### config.mk
export PLATFORM = asap7
export DESIGN_NAME = unsigned_16by8_seq_div
export DESIGN_NICKNAME = d
export VERILOG_FILES = /design/src/rtl/div_pkg.sv /design/src/rtl/div_step.sv /design/src/rtl/unsigned_16by8_seq_div.sv
export SDC_FILE = /design/constraint.sdc
export NUM_CORES = 1
export LEC_CHECK = 0
export ABC_AREA = 0
export BUFFER_PORTS_ARGS = -buffer_cell BUFx2_ASAP7_75t_R
export CORE_MARGIN = 2
export CORE_UTILIZATION = 40
export CORNER = BC
export CTS_CLUSTER_SIZE = 24
export DETAILED_ROUTE_END_ITERATION = 12
export HOLD_SLACK_MARGIN = 10.0
export PLACE_DENSITY = 0.69
export SYNTH_ARGS = -nofsm -noshare
export SYNTH_HDL_FRONTEND = slang
export SYNTH_SLANG_ARGS = --single-unit
### constraint.sdc
# times in ps, capacitances in fF
create_clock -name clk -period 670 [get_ports clk]
set_input_delay 134 -clock clk [delete_from_list [all_inputs] [get_ports clk]]
set_output_delay 134 -clock clk [all_outputs]
set_load 1 [all_outputs]
### src/rtl/div_pkg.sv
`default_nettype none
// ============================================================================
//  Module  : div_pkg
//  Purpose : Shared types, widths and helpers for the unsigned 16/8
//            sequential divider (unsigned_16by8_seq_div and div_step).
//  Contents: state_e FSM encoding, datapath widths, overflow predicate.
//  Revision: 1.0  initial release
// ============================================================================
package div_pkg;

   localparam int DIVIDEND_W = 16;
   localparam int DIVISOR_W  = 8;
   localparam int Q_W        = 8;
   localparam int CNT_W      = 3;

   typedef enum logic [1:0] {
      IDLE = 2'd0,
      CALC = 2'd1,
      DONE = 2'd2
   } state_e;

   // The quotient fits in Q_W bits only when the upper dividend byte is
   // strictly below the divisor; a zero divisor always fails this test.
   function automatic logic div_overflow(input logic [DIVISOR_W-1:0] dividend_hi,
                                         input logic [DIVISOR_W-1:0] divisor);
      return (divisor == '0) || (dividend_hi >= divisor);
   endfunction

endpackage : div_pkg
`default_nettype wire

### src/rtl/div_step.sv
`default_nettype none
// ============================================================================
//  Module  : div_step
//  Purpose : One combinational restoring-division step: shift the next
//            dividend bit into the partial remainder, subtract the divisor
//            when it fits, and emit the resulting quotient bit.
//  Ports   : partial_in   [8:0] partial remainder entering the step
//            divisor      [7:0] unsigned divisor
//            dividend_bit       next dividend bit (MSB first)
//            partial_out  [8:0] partial remainder leaving the step
//            q_bit              quotient bit produced by this step
//  Revision: 1.0  initial release
// ============================================================================
module div_step
   import div_pkg::*;
(
   input  logic [DIVISOR_W:0]   partial_in,
   input  logic [DIVISOR_W-1:0] divisor,
   input  logic                 dividend_bit,
   output logic [DIVISOR_W:0]   partial_out,
   output logic                 q_bit
);

   logic [DIVISOR_W+1:0] shifted;
   logic [DIVISOR_W:0]   diff;

   always_comb begin
      // Carry one extra bit so the compare is exact for any 9-bit input.
      shifted     = {partial_in, dividend_bit};
      q_bit       = (shifted >= {2'b00, divisor});
      // When the divisor fits, the true difference is below 2*divisor and
      // therefore always representable in 9 bits.
      diff        = shifted[DIVISOR_W:0] - {1'b0, divisor};
      partial_out = q_bit ? diff : shifted[DIVISOR_W:0];
   end

endmodule : div_step
`default_nettype wire

### src/rtl/unsigned_16by8_seq_div.sv
`default_nettype none
// ============================================================================
//  Module  : unsigned_16by8_seq_div
//  Purpose : Sequential unsigned 16/8 restoring divider, one quotient bit
//            per clock, valid/ready handshake on input and output.
//  Ports   : clk, rst_n (async, active-low)
//            in_valid / in_ready      operand handshake (ready only in IDLE)
//            dividend [15:0], divisor [7:0]
//            out_valid / out_ready    result handshake (valid only in DONE)
//            quotient [7:0], remainder [7:0], ovf (div-by-zero / q > 8'hFF)
//  Macro   : DIV_APPROX_EN - stop after quotient bit APPROX_L; the low
//            APPROX_L quotient bits and the remainder are returned as zero.
//  Revision: 1.0  initial release
// ============================================================================
module unsigned_16by8_seq_div
   import div_pkg::*;
#(
   parameter int APPROX_L = 3
)
(
   input  logic                  clk,
   input  logic                  rst_n,
   input  logic                  in_valid,
   output logic                  in_ready,
   input  logic [DIVIDEND_W-1:0] dividend,
   input  logic [DIVISOR_W-1:0]  divisor,
   output logic                  out_valid,
   input  logic                  out_ready,
   output logic [Q_W-1:0]        quotient,
   output logic [DIVISOR_W-1:0]  remainder,
   output logic                  ovf
);

`ifdef DIV_APPROX_EN
   localparam bit APPROX_ON = 1'b1;
`else
   localparam bit APPROX_ON = 1'b0;
`endif

   // Index of the last CALC step and the quotient bits that survive it.
   localparam logic [CNT_W-1:0] STOP_IDX = APPROX_ON ? CNT_W'(APPROX_L) : '0;
   localparam logic [Q_W-1:0]   Q_KEEP   = {Q_W{1'b1}} << STOP_IDX;

   state_e                 state_q,    state_d;
   logic [DIVISOR_W-1:0]   dvd_lo_q,   dvd_lo_d;
   logic [DIVISOR_W-1:0]   dvs_q,      dvs_d;
   logic [DIVISOR_W:0]     part_q,     part_d;
   logic [CNT_W-1:0]       cnt_q,      cnt_d;
   logic [Q_W-1:0]         qwork_q,    qwork_d;
   logic                   ovf_pend_q, ovf_pend_d;
   logic [Q_W-1:0]         quot_q,     quot_d;
   logic [DIVISOR_W-1:0]   rem_q,      rem_d;
   logic                   ovf_q,      ovf_d;

   logic [DIVISOR_W:0]     step_part;
   logic                   step_qbit;

   div_step u_step (
      .partial_in   (part_q),
      .divisor      (dvs_q),
      .dividend_bit (dvd_lo_q[cnt_q]),
      .partial_out  (step_part),
      .q_bit        (step_qbit)
   );

   always_comb begin
      state_d    = state_q;
      dvd_lo_d   = dvd_lo_q;
      dvs_d      = dvs_q;
      part_d     = part_q;
      cnt_d      = cnt_q;
      qwork_d    = qwork_q;
      ovf_pend_d = ovf_pend_q;
      quot_d     = quot_q;
      rem_d      = rem_q;
      ovf_d      = ovf_q;

      case (state_q)
         IDLE: begin
            if (in_valid) begin
               // The upper byte seeds the partial remainder; only the low
               // byte still has to be shifted in bit by bit.
               dvd_lo_d   = dividend[DIVISOR_W-1:0];
               dvs_d      = divisor;
               part_d     = {1'b0, dividend[DIVIDEND_W-1:DIVISOR_W]};
               cnt_d      = CNT_W'(Q_W - 1);
               qwork_d    = '0;
               // Overflow is resolved on the first CALC cycle so that its
               // result appears one cycle after accept.
               ovf_pend_d = div_overflow(dividend[DIVIDEND_W-1:DIVISOR_W], divisor);
               state_d    = CALC;
            end
         end

         CALC: begin
            if (ovf_pend_q) begin
               ovf_pend_d = 1'b0;
               quot_d     = {Q_W{1'b1}};
               rem_d      = {DIVISOR_W{1'b1}};
               ovf_d      = 1'b1;
               state_d    = DONE;
            end else begin
               part_d         = step_part;
               qwork_d[cnt_q] = step_qbit;
               cnt_d          = cnt_q - 1'b1;
               if (cnt_q == STOP_IDX) begin
                  quot_d  = qwork_d & Q_KEEP;
                  rem_d   = APPROX_ON ? '0 : step_part[DIVISOR_W-1:0];
                  ovf_d   = 1'b0;
                  state_d = DONE;
               end
            end
         end

         DONE: begin
            if (out_ready) begin
               state_d = IDLE;
            end
         end

         default: begin
            state_d = IDLE;
         end
      endcase
   end

   always_ff @(posedge clk or negedge rst_n) begin
      if (!rst_n) begin
         state_q    <= IDLE;
         dvd_lo_q   <= '0;
         dvs_q      <= '0;
         part_q     <= '0;
         cnt_q      <= '0;
         qwork_q    <= '0;
         ovf_pend_q <= 1'b0;
         quot_q     <= '0;
         rem_q      <= '0;
         ovf_q      <= 1'b0;
      end else begin
         state_q    <= state_d;
         dvd_lo_q   <= dvd_lo_d;
         dvs_q      <= dvs_d;
         part_q     <= part_d;
         cnt_q      <= cnt_d;
         qwork_q    <= qwork_d;
         ovf_pend_q <= ovf_pend_d;
         quot_q     <= quot_d;
         rem_q      <= rem_d;
         ovf_q      <= ovf_d;
      end
   end

   assign in_ready  = (state_q == IDLE);
   assign out_valid = (state_q == DONE);
   assign quotient  = quot_q;
   assign remainder = rem_q;
   assign ovf       = ovf_q;

endmodule : unsigned_16by8_seq_div
`default_nettype wire

# [Word-level counts from Yosys, hierarchy flattened]
# Cells that the tools add are included.
[op_classes] addsub=2 magnitude_cmp=4 eq_ne=6 n_mux=28 reduce_logical=12
[ops] cell="$mux 8" n=6
[ops] cell="$mux 9" n=3
[ops] cell="$pmux 9 s2" n=1
[ops] cell="$pmux 8 s2" n=1
[ops] cell="$ge 10x8->1" n=1
[ops] cell="$sub 9x8->9" n=1
[ops] cell="$bwmux 8" n=1
[ops] cell="$ge 8x8->1" n=1
[ops] cell="$logic_not 8->1" n=1
[ops] cell="$mux 2" n=4
[ops] cell="$mux 3" n=2
[ops] cell="$pmux 2 s3" n=1
[ops] cell="$pmux 3 s2" n=1
[ops] cell="$reduce_and 2->1" n=3
[ops] cell="$reduce_and 3->1" n=2
[ops] cell="$mux 1" n=5
[ops] cell="$lt 3x4->1 const B" n=1
[ops] cell="$ne 2x2->1 const B" n=2
[ops] cell="$reduce_bool 2->1" n=2
[ops] cell="$bmux 1 s3" n=1
[ops] cell="$demux 1 s3" n=1
[ops] cell="$ge 3x1->1 const B" n=1
[ops] cell="$logic_not 3->1" n=1
[ops] cell="$ne 3x3->1 const B" n=1
[ops] cell="8 further kinds" n=8
[word_totals] register_bits=56 elab_cells=62

# [Depth between registers and ports, before layout]
# Gate-level depths: netlist (run 1).
[depth] ltp_word=7 ltp_mapped=15

# [Modules after synthesis]
# A second synthesis (run 1) with hierarchy kept.
[hier_totals] cells_unflattened=362 hier_area_um2=50.520
[by_module_without_submodules] module="unsigned_16by8_seq_div" n_inst=1 cells_per_inst=289 area_each_um2=41.801 seq_area_each_um2=20.849
[by_module_without_submodules] module="div_step" n_inst=1 cells_per_inst=73 area_each_um2=8.719 seq_area_each_um2=0.000

# [Worst setup path before layout (run 1)]
# OpenSTA, ideal clock, no wires.
[synth_path] kind="register -> register" start="register cnt_q[0]" end="register part_q[6]" setup_time_ps=15.1 t_arrival_ps=352.8 required_time_ps=654.9 path_slack_ps=302.1 stages_incl_launch_ff=15 period_less_slack_ps=367.9 cell_sequence="DFFASRHQNx1 INVx1 AND2x2 AOI211x1 AO21x1 FAx1 INVx1 MAJx2 AO221x1 AO221x1 AND2x2 AND2x2 XNOR2x2 OA211x2 AOI21x1"
[synth_between] elab_chain_len=6
[synth_rtl] item="from (decl)" line="unsigned_16by8_seq_div.sv:48" source="logic [CNT_W-1:0] cnt_q, cnt_d;"
[synth_rtl] item="from (signal assigned)" line="unsigned_16by8_seq_div.sv:144" source="cnt_q <= cnt_d;"
[synth_rtl] item="$bmux 1 s3 (*)" line="unsigned_16by8_seq_div.sv:61" source=".dividend_bit (dvd_lo_q[cnt_q]),"
[synth_rtl] item="$mux 1 (not written as such) (*)" line="unsigned_16by8_seq_div.sv:61"
[synth_rtl] item="$sub 9x8->9 / $ge 10x8->1 (equally long branches)" line="div_step.sv:33, div_step.sv:30"
[synth_rtl] item="$mux 9 (*)" line="div_step.sv:34" source="partial_out = q_bit ? diff : shifted[DIVISOR_W:0];"
[synth_rtl] item="$mux 9 (*)" line="unsigned_16by8_seq_div.sv:96" source="if (ovf_pend_q) begin"
[synth_rtl] item="$pmux 9 s2 (*)" line="unsigned_16by8_seq_div.sv:78" source="case (state_q)"
[synth_rtl] item="to (signal assigned)" line="unsigned_16by8_seq_div.sv:143" source="part_q <= part_d;"
[synth_rtl] item="to (decl)" line="unsigned_16by8_seq_div.sv:47" source="logic [DIVISOR_W:0] part_q, part_d;"
# Every way passes the cells marked *; elsewhere a longest branch is shown, timed or not. The select of a mux whose other input is x is not followed.
# A chain may end at the register's enable or synchronous reset.

# [Worst setup path after layout (run 1)]
[layout_path] start="register cnt_q[1]" end="register part_q[6]"
# Same word-level chain as after synthesis.

==> metrics.md, run 1 <==
| Metric | Value |
|---|---|
| Final setup violation count | `0` |
| Highest-delay cell along the critical path | `DFFASRHQNx1` |
| Final design instance area without fill | `56.9 um2` |
| CTS clk-pin slew, worst paths | `27 ps` |
| Antenna Violating Nets Remaining | `0` |
| Average vias per placed instance | `6.69` |
| Clock latency on the worst-skew pair | `47 ps` |
| First-pass iteration count of the detailed router | `3` |
| Final critical delay including setup and external delays | `402 ps` |
| Part of the Yosys area used for sequential elements | `42.4%` |
| Crit Path Category | `register to register` |
| Critical-path maximum fanout | `10` |
| Number of ports placed on the die boundary | `47` |
| Die area | `228 um2` |
| Reg-to-reg critical path startpoint | `cnt_q[1]` |
| Sink count of the clock tree | `55` |
| Routed len/inst | `1.93 um` |
| Power density cells | `16300 mW/mm2` |
| Top cells by count, synth | `DFFASRHQNx1, INVx1, AO21x1` |
| Pins over their slew limit | `0` |
| Source of the critical timing path | `cnt_q[1]` |
| Aggregate negative setup slack | `0 ps` |
| Stage delay of the slowest cell on the critical path | `72 ps` |
| Number of vias after detailed routing | `3507` |
| Fraction of the cycle the final worst path needs | `60.0%` |
| Num CTS Buffers | `5` |
| Static leakage | `0.0295 uW` |
| List of cells traversed by the critical path | `INVx3 > AO21x1 > AOI211x1 > AO21x1 > FAx1 > INVx1 > MAJx2 > AO221x1 > AO221x1 > AND2x2 > AND2x2 > XNOR2x2 > OA211x2 > AOI21x1` |
| Total number of yosys warnings | `1` |
| DP HPWL | `770 um` |
| Share of async-settable or async-resettable flops after synthesis | `100%` |
| Via count of the first global-routing pass | `3109` |
| Fraction of final layout cells with drive strength greater than 1 | `28.2%` |
| Maximum vdd ir drop | `6580 uV` |
| Setup bufs post-CTS | `0` |
| Data required time at the worst endpoint | `702 ps` |
| Syn Area/Cell | `0.140 um2` |
| Worst hold slack | `38.7 ps` |
| Critical path destination | `part_q[6]` |
| Library cell with the highest instance count after synthesis | `DFFASRHQNx1` |
| Top cell type's share of synthesized area | `42.4%` |
| Arrival time at the worst endpoint | `435 ps` |
| Routed wire length | `1010 um` |
| Synthesis-stage register bit count | `55` |
| Number of nets at the end of the flow | `472` |
| Synthesized instance count | `351` |
| R2R Setup Slk | `268 ps` |
| Worst clock skew on the final layout | `4.68 ps` |
| Number of maximum-capacitance violations | `0` |
| Number of H-tree levels | `2` |
| Total power of the final layout | `930 uW` |
| Hold-fix buffers, CTS | `0` |
| Number of different library cells in the post-synthesis netlist | `36` |
| Placeable core region | `119 um2` |
| Capture instance of the worst register-to-register path | `part_q[6]` |
| Slew @ Worst Pin | `187 ps` |
| Unrepaired setup endpoints after global routing | `no` |
| Result of the run | `complete, no violations` |
| Maximum clock path buffer count | `2` |
| Starting density of the core | `41.3%` |
| Buffers added on ports | `46` |
| Most used flip-flop cell after synthesis | `DFFASRHQNx1` |
| Horizontal die dimension | `15.1 um` |
| Rows | `40` |
| Number of remaining DRC errors | `0` |
| Util after Layout | `47.8%` |
| Detailed router's first-iteration violation count | `118` |
| Residual overflow from global routing | `0` |
| Class of the tightest hold or removal check | `register to register` |
| Area growth from synthesis to layout | `15.7%` |
| Crit end category | `register` |
| Top cells by area, synth | `DFFASRHQNx1, AO21x1, INVx1, AOI22x1, NAND2x1` |
| Cell area after technology mapping | `49.2 um2` |
| Worst Hold Depth | `1` |
| R2R depth | `14` |
| Buffer type at the clock tree root | `BUFx4` |
| Final estimated routing congestion in global placement | `0.572` |
| Wire length of the first global-routing pass | `1610 um` |
| Fill cell instance count of the final layout | `645` |
| Dpl cell area | `55.9 um2` |
| Die height | `15.1 um` |
| Startpoint Class | `register` |
| Top cell type by total area after synthesis | `DFFASRHQNx1` |
| Clock tree from TritonCTS | `done` |
| Fmax | `2490 MHz` |
| Global-route total usage across every layer | `5.32%` |
| Antenna diodes | `0` |
| Largest net degree at the start of global routing | `56` |
| Number of gates resized after CTS | `0` |
| Max-Slew Margin vs Limit | `41.5%` |
| Final-report hold violation count | `0` |
[final cells by class]
type | instances | area, um2 | share of cell area, %
clock buffers | 5 | 0.510 | 0.897
clock inverters | 3 | 0.525 | 0.923
inverters | 53 | 2.35 | 4.13
multi-input cells | 226 | 24.5 | 43.0
flip-flops and latches | 55 | 20.8 | 36.6
well taps | 80 | 2.33 | 4.10
tie cells | 55 | 2.41 | 4.23
repair buffers | 47 | 3.44 | 6.05
[cell usage in the layout, fill, tap and decap left out, types with 3 or more instances in the layout]
| cell type | count |
|---|---|
| AO21x1 | 43 |
| DFFASRHQNx1 | 55 |
| MAJx2 | 12 |
| OR2x2 | 4 |
| OA31x2 | 4 |
| BUFx4 | 5 |
| AO32x1 | 9 |
| AO221x1 | 3 |
| OA211x2 | 5 |
| OAI21x1 | 6 |
| INVx1 | 52 |
| NOR2x1 | 23 |
| TIEHIx1 | 55 |
| OA21x2 | 11 |
| XNOR2x2 | 9 |
| BUFx2 | 46 |
| AND3x1 | 12 |
| AOI21x1 | 6 |
| NAND2x1 | 25 |
| OR3x1 | 5 |
| AOI22x1 | 15 |
| AND2x2 | 18 |
[flip-flops by register name, indices dropped and copies added, names as in the netlist]
register / flops
state_q: 2
ovf: 1
qwork_q: 7
remainder: 8
ovf_pend_q: 1
quotient: 8
part_q: 9
dvs_q: 8
dvd_lo_q: 8
cnt_q: 3
[critical path: cells and delay by family, from the launching register on]
family,cells,cell delay (ps)
AO/OA/AOI/OAI,7,172
XOR/XNOR,1,20
adder cells (fa/ha/maj),2,45
buffers and inverters,2,33
flip-flops,1,72
AND/OR/NAND/NOR,2,43
[layer usage]
metal	global-route usage, %	routed length [um]	vias up
M5	1.43	24	0
M4	2.00	113	19
M2	13.1	422	1961
M6	0	0	0
M7	0	0	-
M3	9.53	452	218
M1	-	-	1309
[worst min path at each step]
stage,startpoint,endpoint
after floorplan,remainder[2],remainder[2]
after global placement,quotient[2],quotient[2]
after detailed placement,quotient[2],quotient[2]
after CTS,quotient[2],quotient[2]
after global routing,quotient[3],quotient[3]
final,quotient[6],quotient[6]
[report_power, final]
| group | total (uW) | leakage, uW | internal (uW) | switching [uW] |
|---|---|---|---|---|
| Combinational | 579 | 0.0223 | 295 | 285 |
| Clock | 67.8 | 0.000627 | 22.2 | 45.6 |
| Sequential | 283 | 0.00653 | 210 | 72.2 |
| Total | 930 | 0.0295 | 527 | 402 |
[kinds of logic after synthesis]
group | count (synthesis) | share of synthesized area, %
xor gates and xnor gates | 11 | 3.65
buffers and inverters | 69 | 7.71
and+or+nand+nor | 93 | 16.9
other | 1 | 0.0890
adders and majority gates | 13 | 3.62
DFF | 55 | 42.4
AOI/OAI and AO/OA | 109 | 25.6
[stage by stage]
stage,setup slack [ps],instances
5_1_grt,254,524
6_report,268,524
3_5_place_dp,275,516
2_1_floorplan,302,405
3_3_place_gp,283,516
4_1_cts,271,524
Note: power is estimated with default switching activity, not from simulation.
==> run 2, diff against run 1 <==
clock period = 380 ps   (was 670 ps; I/O delays follow)
==> metrics.md, run 2 (synthesized netlist as in run 1, its figures left out) <==
| Metric | Value |
|---|---|
| Average vias per placed instance | `6.50` |
| Most flops, register | `part_q` |
| Total power of the final layout | `1670 uW` |
| Number of H-tree levels | `2` |
| Starting density of the core | `41.3%` |
| Fraction of the cycle the final worst path needs | `95.8%` |
| Highest metal layer with signal wires | `M5` |
| First-pass iteration count of the detailed router | `4` |
| Crit Path Category | `register to register` |
| Hold-fix buffers, CTS | `0` |
| Crit end category | `register` |
| Placeable core region | `119 um2` |
| Num CTS Buffers | `5` |
| Class of the tightest hold or removal check | `register to register` |
| Fraction of final layout cells with drive strength greater than 1 | `29.4%` |
| Global-route total usage across every layer | `5.43%` |
| Number of remaining DRC errors | `0` |
| Net switching fraction of the power | `42.3%` |
| M3 wire length | `463 um` |
| Die height | `15.1 um` |
| Worst-case setup slack after placement | `13.9 ps` |
| Commonest non-fill, non-tap cells in the layout | `DFFASRHQNx1, TIEHIx1, INVx1, BUFx2, AO21x1` |
| Highest-delay cell along the critical path | `DFFASRHQNx1` |
| Critical path buffer and inverter count | `2` |
| Startpoint Class | `register` |
| Power density cells | `29000 mW/mm2` |
| Via count of the first global-routing pass | `3104` |
| Area growth from synthesis to layout | `16.9%` |
| Number of gates resized after CTS | `0` |
| Final critical-path setup slack | `16.0 ps` |
| Buffer type at the clock tree root | `BUFx4` |
| Maximum clock path buffer count | `2` |
| Aggregate negative setup slack | `0 ps` |
| Maximum vdd ir drop | `10700 uV` |
| Combinational share of power | `62.9%` |
| Worst Hold Depth | `1` |
| Unrepaired setup endpoints after global routing | `no` |
| List of cells traversed by the critical path | `INVx1 > AND2x2 > AOI22x1 > AO21x1 > FAx1 > INVx1 > MAJx2 > AO221x1 > AO221x1 > AND2x2 > AND2x2 > XNOR2x2 > OA211x2 > AOI21x1` |
| Largest net degree at the start of global routing | `56` |
| Final setup violation count | `0` |
| Max-Slew Margin vs Limit | `42.3%` |
| Non-filler instance count after layout | `532` |
| Delay-heaviest family, CP | `compound AO/OA/AOI/OAI gates` |
| Number of ports placed on the die boundary | `47` |
| Residual overflow from global routing | `0` |
| Final-report hold violation count | `0` |
| Stage delay of the slowest cell on the critical path | `64 ps` |
| Routed wire length | `1000 um` |
| Detailed router's first-iteration violation count | `85` |
| R2R depth | `14` |
| Clock tree from TritonCTS | `done` |
| Internal power component | `963 uW` |
| Slew @ Worst Pin | `185 ps` |
| Number of vias after detailed routing | `3458` |
| Wire length of the first global-routing pass | `1640 um` |
| Antenna Violating Nets Remaining | `0` |
| Routed length on M4 | `90 um` |
| Pins over their slew limit | `0` |
| Critical-path maximum fanout | `8` |
| Placed instance count | `520` |
| Worst clock skew on the final layout | `3.72 ps` |
| Clock latency on the worst-skew pair | `45 ps` |
| Static leakage | `0.0302 uW` |
| Number of maximum-capacitance violations | `0` |
| Rows | `40` |
| Cell with the most instances on the worst path | `AND2x2` |
| Arrival time at the worst endpoint | `396 ps` |
| Worst hold slack | `38.6 ps` |
| Data required time at the worst endpoint | `412 ps` |
| Final estimated routing congestion in global placement | `0.579` |
| Routed length on M2 | `422 um` |
| CTS clk-pin slew, worst paths | `22 ps` |
| Antenna diodes | `0` |
| Final critical delay including setup and external delays | `364 ps` |
| Buffers added on ports | `46` |
| Setup bufs post-CTS | `0` |
| Sink count of the clock tree | `55` |
| Die area | `228 um2` |
| Clock share of power | `7.6%` |
| Proportion of power drawn by flip-flops and latches | `29.5%` |
| Result of the run | `complete, no violations` |
| Fill cell instance count of the final layout | `622` |
| Max reg flops | `9` |
| Number of nets at the end of the flow | `480` |
| DP HPWL | `787 um` |
| Fmax | `2750 MHz` |
| Routed len/inst | `1.89 um` |
| Horizontal die dimension | `15.1 um` |
| Total net switching power | `705 uW` |
| Total number of cells along the worst setup path | `14` |
run 2: cell count changes in the layout (fill, tap and decap cells not counted):
cell,before,now
BUFx2,46,47
INVx4,0,1
INVx3,2,1
INVx5,1,0
BUFx3,1,9
CKINVDCx6p67,1,0
BUFx12,0,1
run 2: final timing paths:
kind	end	from	slack [ps]
setup / recovery	part_q[6]	cnt_q[2]	16
hold / removal	quotient[3]	qwork_q[3]	39
setup reg to reg	part_q[6]	cnt_q[2]	16
hold reg to reg	quotient[3]	qwork_q[3]	39
max in group asynchronous	remainder[5]	rst_n	280
min in group asynchronous	dvd_lo_q[5]	rst_n	65
run 2: final cells by class:
type                            instances  area [um2]  share of cell area (%)
Multi-Input combinational cell        226        24.5                    42.6
Tap cell                               80        2.33                    4.06
Timing Repair Buffer                   55        4.14                    7.21
Clock inverter                          1      0.0875                   0.152
Clock buffer                            7       0.816                    1.42
Inverter                               53        2.35                    4.09
Sequential cell                        55        20.8                    36.3
Tie cell                               55        2.41                    4.19
run 2: worst register-to-register path, stage delays in order (launching register included):
cell,delay (ps)
DFFASRHQNx1,64
INVx1,26
AND2x2,21
AOI22x1,10
AO21x1,21
FAx1,22
INVx1,12
MAJx2,23
AO221x1,25
AO221x1,35
AND2x2,26
AND2x2,17
XNOR2x2,20
OA211x2,23
AOI21x1,9
run 2: power groups by stage:
stage	logic [uW]	registers [uW]	clock network [uW]
CTS	1040	498	127
finish	1050	493	126
global placement	1020	504	0
global route	1100	501	133
detailed placement	1030	505	0
floorplan	944	470	0
run 2: stage by stage:
step	util, %	area (um2)
finish	48.3	57.5
global route	48.3	57.5
CTS	48.0	57.1
detailed placement	47.2	56.2
global placement	47.2	56.2
floorplan	-	51.5
run 2: layer usage:
layer  vias to the layer above  track usage [%]
M7                           -                0
M6                           0                0
M5                           0             1.48
M4                          20             1.86
M3                         193             10.1
M2                        1919             13.1
M1                        1326                -
==> run 3, diff against run 2 <==
clock period = 440 ps   (was 380 ps; I/O delays follow)
==> metrics.md, run 3 (synthesized netlist as in run 1, its figures left out) <==
| Metric | Value |
|---|---|
| Result of the run | `complete, no violations` |
| Unrepaired setup endpoints after global routing | `no` |
| Data required time at the worst endpoint | `473 ps` |
| Final design instance area without fill | `56.8 um2` |
| CTS clk-pin slew, worst paths | `24 ps` |
| Global-route total usage across every layer | `5.36%` |
| Antenna diodes | `0` |
| Arrival time at the worst endpoint | `432 ps` |
| Number of ports placed on the die boundary | `47` |
| Pins over their slew limit | `0` |
| First-pass iteration count of the detailed router | `3` |
| Crit end category | `register` |
| Highest metal layer with signal wires | `M5` |
| Internal power component | `802 uW` |
| Setup bufs post-CTS | `0` |
| Number of nets at the end of the flow | `472` |
| Final setup violation count | `0` |
| Max-Slew Margin vs Limit | `41.2%` |
| Startpoint Class | `register` |
| Commonest non-fill, non-tap cells in the layout | `DFFASRHQNx1, TIEHIx1, INVx1, BUFx2, AO21x1` |
| R2R depth | `14` |
| Power density cells | `24800 mW/mm2` |
| Wire length of the first global-routing pass | `1620 um` |
| Routed length on M4 | `106 um` |
| Die height | `15.1 um` |
| Dpl cell area | `55.9 um2` |
| Worst clock skew on the final layout | `3.68 ps` |
| Routed len/inst | `1.91 um` |
| Critical path destination | `part_q[6]` |
| Number of gates resized after CTS | `0` |
| Antenna Violating Nets Remaining | `0` |
| R2R Setup Slk | `41 ps` |
| Maximum vdd ir drop | `9480 uV` |
| Routed wire length | `1000 um` |
| Final critical delay including setup and external delays | `399 ps` |
| M3 wire length | `449 um` |
| Worst Hold Depth | `1` |
| Fill cell instance count of the final layout | `637` |
| Clock latency on the worst-skew pair | `46 ps` |
| Placed instance count | `516` |
| Non-filler instance count after layout | `524` |
| Final-report hold violation count | `0` |
| Static leakage | `0.0294 uW` |
| Number of maximum-capacitance violations | `0` |
| Total power of the final layout | `1410 uW` |
| Net switching fraction of the power | `43.1%` |
| Area growth from synthesis to layout | `15.6%` |
| Starting density of the core | `41.3%` |
| Maximum clock path buffer count | `2` |
| Critical-path maximum fanout | `10` |
| Buffers added on ports | `46` |
| Final estimated routing congestion in global placement | `0.575` |
| Routed length on M2 | `422 um` |
| Number of remaining DRC errors | `0` |
| Detailed router's first-iteration violation count | `69` |
| Via count of the first global-routing pass | `3114` |
| Fmax | `2510 MHz` |
| Combinational share of power | `62.4%` |
| Hold-fix buffers, CTS | `0` |
| Die area | `228 um2` |
| Proportion of power drawn by flip-flops and latches | `30.5%` |
| Num CTS Buffers | `5` |
| Class of the tightest hold or removal check | `register to register` |
| Reg-to-reg critical path startpoint | `cnt_q[1]` |
| Fraction of the cycle the final worst path needs | `90.7%` |
| Slew @ Worst Pin | `188 ps` |
| Largest net degree at the start of global routing | `56` |
| Clock tree from TritonCTS | `done` |
| Number of vias after detailed routing | `3477` |
| Multi-input gate area in the final layout | `24.5 um2` |
| Buffer type at the clock tree root | `BUFx4` |
| Capture instance of the worst register-to-register path | `part_q[6]` |
| Sink count of the clock tree | `55` |
| Source of the critical timing path | `cnt_q[1]` |
| Residual overflow from global routing | `0` |
| DP HPWL | `772 um` |
| Max reg flops | `9` |
| Fraction of final layout cells with drive strength greater than 1 | `28.2%` |
| Number of H-tree levels | `2` |
| Average vias per placed instance | `6.64` |
| Horizontal die dimension | `15.1 um` |
| Most flops, register | `part_q` |
| Clock share of power | `7.1%` |
| FF/Latch Area | `20.8 um2` |
| Rows | `40` |
| Crit Path Category | `register to register` |
| Total net switching power | `609 uW` |
| Placeable core region | `119 um2` |
| Aggregate negative setup slack | `0 ps` |
run 3: critical path, cell delays in order (launching register included):
cell and delay (ps):
DFFASRHQNx1 72, INVx3 22, AO21x1 19, AOI211x1 32
AO21x1 29, FAx1 22, INVx1 11, MAJx2 22
AO221x1 24, AO221x1 35, AND2x2 25, AND2x2 17
XNOR2x2 20, OA211x2 23, AOI21x1 9
run 3: per-layer routing:
layer | track usage (%) | up-vias
M7 | 0 | -
M6 | 0 | 0
M5 | 1.41 | 0
M4 | 2.15 | 21
M3 | 9.74 | 207
M2 | 13.0 | 1940
M1 | - | 1309
run 3: area by class of cell:
class	count	share of cell area, %
clock buffers	5	0.898
clock inverters	3	0.846
inverters	53	4.13
multi-input cells	226	43.1
flip-flops and latches	55	36.7
well taps	80	4.10
tie cells	55	4.23
repair buffers	47	6.05
run 3: worst min-delay path by stage:
stage | from | endpoint | slack [ps]
finish | quotient[5] | quotient[5] | 39
global placement | quotient[2] | quotient[2] | 39
global route | quotient[1] | quotient[1] | 40
floorplan | remainder[2] | remainder[2] | 37
detailed placement | quotient[3] | quotient[3] | 39
CTS | quotient[6] | quotient[6] | 39
run 3: through the flow:
stage          hold WS [ps]  setup WS [ps]  util (%)
5_1_grt                39.6           27.3      47.8
2_1_floorplan          37.2           72.1         -
3_5_place_dp           38.7           44.2      46.9
4_1_cts                38.9           40.6      47.8
3_3_place_gp           38.5           52.5      46.9
6_report               38.8           40.9      47.8
run 3: power groups by stage:
| stage | sequential (uW) | combinational (uW) | clock [uW] |
|---|---|---|---|
| finish | 430 | 880 | 100 |
| global route | 438 | 923 | 107 |
| CTS | 430 | 882 | 102 |
| detailed placement | 437 | 879 | 0 |
| global placement | 436 | 872 | 0 |
| floorplan | 406 | 815 | 0 |
